==> config.mk <==
export PLATFORM = ihp-sg13g2
export DESIGN_NAME = alu_arbiter_flat
export DESIGN_NICKNAME = d
export VERILOG_FILES = /design/src/rtl/alu_arbiter_if.sv /design/src/rtl/alu_arbiter.sv /design/src/flat_wrapper.sv
export SDC_FILE = /design/constraint.sdc
export NUM_CORES = 1
export LEC_CHECK = 0
export ABC_AREA = 0
export BUFFER_PORTS_ARGS = -buffer_cell sg13g2_buf_4
export CORE_MARGIN = 20
export CORE_UTILIZATION = 45
export DETAILED_ROUTE_END_ITERATION = 6
export PLACE_DENSITY = 0.76
export SLEW_MARGIN = 20
export SYNTH_ARGS = -nofsm -noshare
export SYNTH_HDL_FRONTEND = slang
export SYNTH_SLANG_ARGS = --single-unit
==> constraint.sdc <==
create_clock -name clk -period 1.9 [get_ports clk]
set_clock_uncertainty 0.05 [all_clocks]
set_input_delay 0.38 -clock clk [delete_from_list [all_inputs] [get_ports clk]]
set_output_delay 0.38 -clock clk [all_outputs]
set_load 0.005 [all_outputs]
==> src/rtl/alu_arbiter_if.sv <==
// Requester-side bus of the shared ALU arbiter.
// Master modport for the requesters, slave modport for the arbiter.
interface alu_arbiter_if #(
   parameter int WIDTH = 32
);
   logic             req0;
   logic             req1;
   logic [2:0]       ctrl0;
   logic [2:0]       ctrl1;
   logic [WIDTH-1:0] a0;
   logic [WIDTH-1:0] b0;
   logic [WIDTH-1:0] a1;
   logic [WIDTH-1:0] b1;
   logic             gnt0;
   logic             gnt1;
   logic             done0;
   logic             done1;
   logic [WIDTH-1:0] res;
   logic             res_z;
   logic             res_abcd;
   logic             busy;

   modport master (
      output req0, req1, ctrl0, ctrl1,
      output a0, b0, a1, b1,
      input  gnt0, gnt1, done0, done1,
      input  res, res_z, res_abcd, busy
   );

   modport slave (
      input  req0, req1, ctrl0, ctrl1,
      input  a0, b0, a1, b1,
      output gnt0, gnt1, done0, done1,
      output res, res_z, res_abcd, busy
   );
endinterface

==> src/rtl/alu_arbiter.sv <==
// Two-requester front end for one shared combinational ALU.
// Round-robin by default; ALU_ARB_FIXED_PRIO_EN selects fixed priority.
module alu_arbiter #(
   parameter int WIDTH = 32
) (
   input  logic             clk,
   input  logic             rst_n,
   alu_arbiter_if.slave     bus,
   output logic [2:0]       alu_ctrl,
   output logic [WIDTH-1:0] alu_a,
   output logic [WIDTH-1:0] alu_b,
   input  logic [WIDTH-1:0] alu_out,
   input  logic             alu_z,
   input  logic             alu_abcd
);
   typedef enum logic [1:0] {
      IDLE = 2'd0,
      EXEC = 2'd1,
      RESP = 2'd2
   } state_t;

   state_t           state_q, state_d;
   logic             owner_q, owner_d;
   logic [2:0]       ctrl_q, ctrl_d;
   logic [WIDTH-1:0] a_q, a_d;
   logic [WIDTH-1:0] b_q, b_d;
   logic [WIDTH-1:0] res_q, res_d;
   logic             z_q, z_d;
   logic             abcd_q, abcd_d;
   logic             gnt0_q, gnt0_d;
   logic             gnt1_q, gnt1_d;
   logic             done0_q, done0_d;
   logic             done1_q, done1_d;
   logic             busy_q, busy_d;
   logic             pick1;

`ifdef ALU_ARB_FIXED_PRIO_EN
   // Requester 0 always wins a contested cycle
   always_comb pick1 = ~bus.req0;
`else
   logic last_q, last_d;

   // Contested cycle goes to whoever was not served last
   always_comb pick1 = bus.req1 & (~bus.req0 | ~last_q);

   // Remember the most recently granted requester
   always_comb begin
      last_d = last_q;
      if (state_q == IDLE && (bus.req0 || bus.req1))
         last_d = pick1;
   end

   // Round-robin pointer; requester 0 wins first after reset
   always_ff @(posedge clk or negedge rst_n) begin
      if (!rst_n) last_q <= 1'b1;
      else        last_q <= last_d;
   end
`endif

   // Next state, operand capture and registered output pulses
   always_comb begin
      state_d = state_q;
      owner_d = owner_q;
      ctrl_d  = ctrl_q;
      a_d     = a_q;
      b_d     = b_q;
      res_d   = res_q;
      z_d     = z_q;
      abcd_d  = abcd_q;
      case (state_q)
         IDLE: begin
            if (bus.req0 || bus.req1) begin
               state_d = EXEC;
               owner_d = pick1;
               ctrl_d  = pick1 ? bus.ctrl1 : bus.ctrl0;
               a_d     = pick1 ? bus.a1 : bus.a0;
               b_d     = pick1 ? bus.b1 : bus.b0;
            end
         end
         EXEC: begin
            state_d = RESP;
            res_d   = alu_out;
            z_d     = alu_z;
            abcd_d  = alu_abcd;
         end
         RESP:    state_d = IDLE;
         default: state_d = IDLE;
      endcase
      gnt0_d  = (state_d == EXEC) & ~owner_d;
      gnt1_d  = (state_d == EXEC) &  owner_d;
      done0_d = (state_d == RESP) & ~owner_d;
      done1_d = (state_d == RESP) &  owner_d;
      busy_d  = (state_d != IDLE);
   end

   // State and datapath registers; reset drops any in-flight op
   always_ff @(posedge clk or negedge rst_n) begin
      if (!rst_n) begin
         state_q <= IDLE;
         owner_q <= 1'b0;
         ctrl_q  <= '0;
         a_q     <= '0;
         b_q     <= '0;
         res_q   <= '0;
         z_q     <= 1'b0;
         abcd_q  <= 1'b0;
         gnt0_q  <= 1'b0;
         gnt1_q  <= 1'b0;
         done0_q <= 1'b0;
         done1_q <= 1'b0;
         busy_q  <= 1'b0;
      end else begin
         state_q <= state_d;
         owner_q <= owner_d;
         ctrl_q  <= ctrl_d;
         a_q     <= a_d;
         b_q     <= b_d;
         res_q   <= res_d;
         z_q     <= z_d;
         abcd_q  <= abcd_d;
         gnt0_q  <= gnt0_d;
         gnt1_q  <= gnt1_d;
         done0_q <= done0_d;
         done1_q <= done1_d;
         busy_q  <= busy_d;
      end
   end

   assign alu_ctrl     = ctrl_q;
   assign alu_a        = a_q;
   assign alu_b        = b_q;
   assign bus.gnt0     = gnt0_q;
   assign bus.gnt1     = gnt1_q;
   assign bus.done0    = done0_q;
   assign bus.done1    = done1_q;
   assign bus.res      = res_q;
   assign bus.res_z    = z_q;
   assign bus.res_abcd = abcd_q;
   assign bus.busy     = busy_q;
endmodule

==> src/flat_wrapper.sv <==
// flat-port wrapper written by rule: the top's interface ports become plain ports
module alu_arbiter_flat 
#(
   parameter int WIDTH = 32
)
  (clk, rst_n, alu_ctrl, alu_a, alu_b, alu_out, alu_z, alu_abcd, bus_req0, bus_req1, bus_ctrl0, bus_ctrl1, bus_a0, bus_b0, bus_a1, bus_b1, bus_gnt0, bus_gnt1, bus_done0, bus_done1, bus_res, bus_res_z, bus_res_abcd, bus_busy);
  alu_arbiter_if #(.WIDTH(WIDTH)) bus_i ();
  input  logic clk;
  input  logic rst_n;
  output logic [2:0] alu_ctrl;
  output logic [WIDTH-1:0] alu_a;
  output logic [WIDTH-1:0] alu_b;
  input  logic [WIDTH-1:0] alu_out;
  input  logic alu_z;
  input  logic alu_abcd;
  input wire logic [$bits(bus_i.req0)-1:0] bus_req0;
  input wire logic [$bits(bus_i.req1)-1:0] bus_req1;
  input wire logic [$bits(bus_i.ctrl0)-1:0] bus_ctrl0;
  input wire logic [$bits(bus_i.ctrl1)-1:0] bus_ctrl1;
  input wire logic [$bits(bus_i.a0)-1:0] bus_a0;
  input wire logic [$bits(bus_i.b0)-1:0] bus_b0;
  input wire logic [$bits(bus_i.a1)-1:0] bus_a1;
  input wire logic [$bits(bus_i.b1)-1:0] bus_b1;
  output wire logic [$bits(bus_i.gnt0)-1:0] bus_gnt0;
  output wire logic [$bits(bus_i.gnt1)-1:0] bus_gnt1;
  output wire logic [$bits(bus_i.done0)-1:0] bus_done0;
  output wire logic [$bits(bus_i.done1)-1:0] bus_done1;
  output wire logic [$bits(bus_i.res)-1:0] bus_res;
  output wire logic [$bits(bus_i.res_z)-1:0] bus_res_z;
  output wire logic [$bits(bus_i.res_abcd)-1:0] bus_res_abcd;
  output wire logic [$bits(bus_i.busy)-1:0] bus_busy;
  assign bus_i.req0 = bus_req0;
  assign bus_i.req1 = bus_req1;
  assign bus_i.ctrl0 = bus_ctrl0;
  assign bus_i.ctrl1 = bus_ctrl1;
  assign bus_i.a0 = bus_a0;
  assign bus_i.b0 = bus_b0;
  assign bus_i.a1 = bus_a1;
  assign bus_i.b1 = bus_b1;
  assign bus_gnt0 = bus_i.gnt0;
  assign bus_gnt1 = bus_i.gnt1;
  assign bus_done0 = bus_i.done0;
  assign bus_done1 = bus_i.done1;
  assign bus_res = bus_i.res;
  assign bus_res_z = bus_i.res_z;
  assign bus_res_abcd = bus_i.res_abcd;
  assign bus_busy = bus_i.busy;
  alu_arbiter #(.WIDTH(WIDTH)) u_core (.clk(clk), .rst_n(rst_n), .bus(bus_i), .alu_ctrl(alu_ctrl), .alu_a(alu_a), .alu_b(alu_b), .alu_out(alu_out), .alu_z(alu_z), .alu_abcd(alu_abcd));
endmodule
==> results of run 1 <==
## through the flow
stage          setup slack [ns]  utilization (%)
2_1_floorplan             0.852                -
3_3_place_gp              0.511             63.8
3_5_place_dp              0.459             63.8
4_1_cts                   0.731             67.2
5_1_grt                   0.682             67.2
6_report                  0.736             67.2
## cells in the final DEF, fill, tap and decap left out
cell	instances
buf_4	277
buf_1	110
dfrbpq_1	110
inv_1	69
and2_1	68
o21ai_1	67
a221oi_1	67
a22oi_1	67
mux2_1	36
buf_16	16
buf_2	8
nor2_1	4
inv_2	3
nor2b_2	2
or2_1	2
nand2_1	2
nand2b_2	1
nor2b_1	1
nand2b_1	1
buf_8	1
## path summary, 6_finish.rpt
path,depth (start not counted),endpoint,from
max reg2reg,4,u_core.bus.res[6],u_core.state_q[0]
min in group asynchronous,1,u_core.alu_a[3],rst_n
min reg2reg,1,u_core.bus.done0,u_core.owner_q
max,7,u_core.alu_a[3],bus_req1
max in group asynchronous,3,u_core.bus.res[28],rst_n
min,1,u_core.bus.done0,u_core.owner_q
## per-layer routing
metal | up-vias | wire [um] | GRT usage (%)
Metal4 | 2 | 1080 | 0
Metal2 | 2681 | 16000 | 27.5
Metal1 | 2822 | - | -
Metal3 | 247 | 13200 | 16.3
Metal5 | - | 3 | 0
## state kept, by name, summed over array words and instances, names as in the netlist, 2 cells and up
name             flops
u_core.alu_a        32
u_core.alu_b        32
u_core.alu_ctrl      3
u_core.bus.res      32
u_core.state_q       2
## area by class of cell
| class | count | area [um^2] | share of cell area, % |
|---|---|---|---|
| clock buffer | 17 | 749 | 4.95 |
| clock inverter | 2 | 10.9 | 0.0720 |
| inverter | 70 | 386 | 2.55 |
| multi-input combinational | 318 | 3700 | 24.5 |
| sequential | 110 | 5390 | 35.6 |
| timing repair buffer | 395 | 4890 | 32.3 |
## cell families (layout without fill, tap and decap cells)
family,after synthesis,count (layout),share of synthesized area (%)
buffers and inverters,136,484,14.0
multiplexers,36,36,6.18
AND/OR/NAND/NOR,81,81,6.98
flip-flops,110,110,51.0
AO/OA/AOI/OAI,201,201,21.8
## power by group through the flow
stage               Sequential (W)  Clock, W  Combinational, W
floorplan                  0.00506         0           0.00187
global placement           0.00513         0           0.00360
detailed placement         0.00516         0           0.00369
CTS                        0.00515   0.00193           0.00372
global route               0.00524   0.00201           0.00399
finish                     0.00514   0.00190           0.00368
==> impl_metrics.yaml, run 1 <==
status:
  status: "finished, violations left"
  failed_checks: "max-fanout violations"
synthesis:
  yosysWarnings: 1
  yosysTopAreaCell: "dfrbpq_1"
  synth_cell_types: 20
  yosys-top-cells-area: "dfrbpq_1 51%, a221oi_1 9.2%, a22oi_1 6.9%"
  syn-cell-area_um2: 10600
  ys_ff_latch: 110
  yosysMostFrequentCell: "dfrbpq_1"
  synth_fp_nets: 736
  synth_top_area_share_pct: 51.0
  synth_area_per_cell_um2: 18.7
  synthFlopType: "dfrbpq_1"
  synth_common_cells: "110 x dfrbpq_1, 68 x and2_1"
  netlist_instances: 564
  yosysSeqAreaShare_pct: 51.0
power_and_ir_drop:
  clockPowerShare_pct: 17.7
  netSwitchingFraction_pct: 25.0
  total_switching_power_w: 0.00269
  power_density_nw_per_um2: 709
  pwr-share-seq_pct: 47.9
  combPwrFrac_pct: 34.3
  power.total_w: 0.0107
  ir_worst_vdd_v: 0.00930
  power.leakage_nw: 600
  intPower_w: 0.00803
sta:
  hold_slack_ns: 0.211
  setup_tns_ns: 0
  setup_viol: 0
  maxClockFrequency_ghz: 0.859
  relSlewSlack_pct: 90.2
  fin_crit_ns: 1.16
  rsz0062_at_grt: "false"
  drv_slew: 0
  finalHoldViolations: 0
  drv_fanout: 1
  fin_crit_sh_pct: 61.3
  worst_slew_pin_slew_ns: 0.246
cells_and_area:
  final_layout_size_suffix_gt1_share_pct: 33.8
  finalNonFillerCells: 912
  fin_nets: 1084
  final_area_um2: 15100
  fill_cells: 1063
  area_growth_pct: 43.2
  diodes: 0
placement:
  post-place-cells: 893
  portBuffers: 277
  dpl.hpwl_um: 25500
  placed_cell_area_um2: 14400
  gp_congestion: 0.611
worst_setup_path:
  cp.required_ns: 2.00
  critPathMaxFanout: 8
  cp_cell_sequence: "buf_4, inv_2, buf_1, buf_1, buf_1, o21ai_1, a22oi_1"
  cp-end-kind: "register"
  criticalPathCategory: "in -> reg"
  start_kind: "input pin"
  path_common_cell: "buf_1"
  critPathSlowestCell: "buf_1"
  max_stage_delay_ns: 0.18
  crit_arrival_ns: 1.27
  r2r_slack_ns: 0.74
  worst-path-buf-inv: 5
  critPathTopFamily: "buffers and inverters"
die:
  start_util_pct: 46.9
  core_area_um2: 22500
  nWellTaps: 0
  io_pins: 278
  rows: 39
  die_w_um: 193
  dieHeight_um: 193
  die_area_um2: 37300
cts:
  h-tree-depth: 4
  cts_root_buf: "buf_8"
  clockBufferDepth: 2
  cts-resized-gates: 0
  cts_sinks: 110
  worstSkewPairLatency_ns: 0.28
  cts.clk_slew.worst_paths_ns: 0.03
  cts_hold_buf: 0
  post-cts-setup-buffers: 0
  cts_made_buffers: 17
  tritoncts: "done"
drt:
  via_per_inst: 6.31
  vias: 5752
  wire_per_inst_um: 33.1
  wirelength_um: 30200
  drc: 0
  antenna_left: 0
  drt_iter0_drc: 410
  drt-pass1-iter-count: 5
hold_path:
  min_path_type: "reg -> reg"
grt:
  grt_pass1_wl_um: 44400
  grt_pass1_vias: 5914
  antenna_found_initial: 0
  grt_overflow: 0
  grt_use_total_pct: 10.6
  grt_max_degree: 17
flow_run:
  drv_cap: 0
Note: power is estimated with default switching activity, not from simulation.
==> run 2: changes to the inputs <==
Clock period 1.9 ns to 1.2 ns, I/O delays scaled along.
==> run 2 against run 1 <==
Net effect: the run still ends with max-fanout violations unresolved; hold slack got worse by 0.14 ns; design area increased by 2.4%; largest cell class unchanged; cell count increased by 1.4%; non-clock buffer count increased by 13; largest power group unchanged.
==> impl_metrics.yaml, run 2 (synthesis results as in run 1) <==
worst_setup_path:
  crit_path_start: "u_core.last_q"
  start_kind: "register"
  reg2reg_depth: 5
  cp.required_ns: 1.31
  criticalPathCategory: "reg -> reg"
  r2r_start: "u_core.last_q"
  critPathMaxFanout: 8
  cp-end-kind: "register"
  crit_arrival_ns: 1.18
cts:
  cts_sinks: 110
  clockBufferDepth: 2
  cts_made_buffers: 17
  cts-resized-gates: 0
  worstSkewPairLatency_ns: 0.29
  h-tree-depth: 4
  cts_root_buf: "buf_8"
  post-cts-setup-buffers: 0
  cts_hold_buf: 0
  tritoncts: "done"
  cts.clk_slew.worst_paths_ns: 0.03
die:
  die_area_um2: 37300
  core_area_um2: 22500
  rows: 39
  start_util_pct: 46.9
  dieHeight_um: 193
  nWellTaps: 0
  die_w_um: 193
  io_pins: 278
sta:
  fin_crit_sh_pct: 88.8
  relSlewSlack_pct: 91.2
  drv_slew: 0
  drv_fanout: 1
  setup_viol: 0
  maxClockFrequency_ghz: 0.939
  finalHoldViolations: 0
  fin_crit_ns: 1.07
  setup_tns_ns: 0
  worst_slew_pin_slew_ns: 0.220
  hold_slack_ns: 0.0705
  rsz0062_at_grt: "false"
placement:
  dpl.hpwl_um: 26200
  post-place-cells: 906
  portBuffers: 277
  gp_congestion: 0.606
hold_path:
  min_path_type: "in -> reg"
  hp-start: "bus_b0[24]"
  hold_path_depth: 3
cells_and_area:
  finalNonFillerCells: 925
  diodes: 0
  final_layout_size_suffix_gt1_share_pct: 37.4
  area_growth_pct: 46.6
  layout_common_cells: "284 x buf_4, 110 x dfrbpq_1, 85 x buf_1"
  post-route-util_pct: 68.8
  fin_nets: 1097
  layout_commonest_cell: "buf_4"
drt:
  wire_per_inst_um: 33.8
  drt-pass1-iter-count: 5
  via_per_inst: 6.23
  drt_iter0_drc: 378
  vias: 5767
  antenna_left: 0
  wirelength_um: 31300
  drc: 0
grt:
  grt_use_total_pct: 11.1
  grt_max_degree: 17
  grt_pass1_vias: 5988
  grt_overflow: 0
  grt_pass1_wl_um: 45500
  antenna_found_initial: 0
flow_run:
  drv_cap: 0
power_and_ir_drop:
  power_density_nw_per_um2: 1120
  ir_worst_vdd_v: 0.0462
  power.leakage_nw: 593
status:
  failed_checks: "max-fanout violations"
  status: "finished, violations left"
run 2: changes by cell type in the layout (fill, tap and decap cells not counted):
cell	change
buf_8	+11
buf_2	+20
buf_1	-25
buf_4	+7
run 2: layout make-up:
type / count / area [um^2]
Fill cell: 1026 / 7010
Inverter: 70 / 386
Clock buffer: 17 / 749
Sequential cell: 110 / 5390
Clock inverter: 2 / 10.9
Multi-Input combinational cell: 318 / 3700
Timing Repair Buffer: 408 / 5250
run 2: stage by stage:
stage	power, W	area [um^2]	worst slack (ns)
detailed placement	0.0144	14700	0.0285
CTS	0.0175	15500	0.144
global route	0.0182	15500	0.0643
global placement	0.0142	14700	0.0891
finish	0.0174	15500	0.135
floorplan	0.0110	10600	0.292
run 2: per-layer routing:
metal	share of wire [%]	global-route usage (%)	vias to the layer above	wire, um
Metal1	-	-	2848	-
Metal2	54	29.0	2746	16700
Metal3	43	16.5	173	13500
Metal4	3.2	0.0965	0	1000
Metal5	0	0	-	0
run 2: power breakdown:
group	switching (W)	total (W)	internal (W)
Sequential	0.000687	0.00814	0.00745
Clock	0.00103	0.00303	0.00200
Combinational	0.00266	0.00622	0.00356
run 2: worst max-delay path, cell delays in order (launching register included):
cell and delay, ns:
dfrbpq_1 0.18, nand2b_2 0.18, buf_8 0.13, buf_1 0.11, a221oi_1 0.19, a22oi_1 0.09
run 2: path summary, 6_finish.rpt:
path                               endpoint  slack [ns]
max reg2reg                u_core.alu_a[11]        0.13
max in group asynchronous  u_core.alu_a[30]        0.60
min                        u_core.alu_b[24]        0.07
min reg2reg                u_core.bus.done0        0.22
min in group asynchronous   u_core.alu_a[2]        0.12
max                        u_core.alu_a[11]        0.13
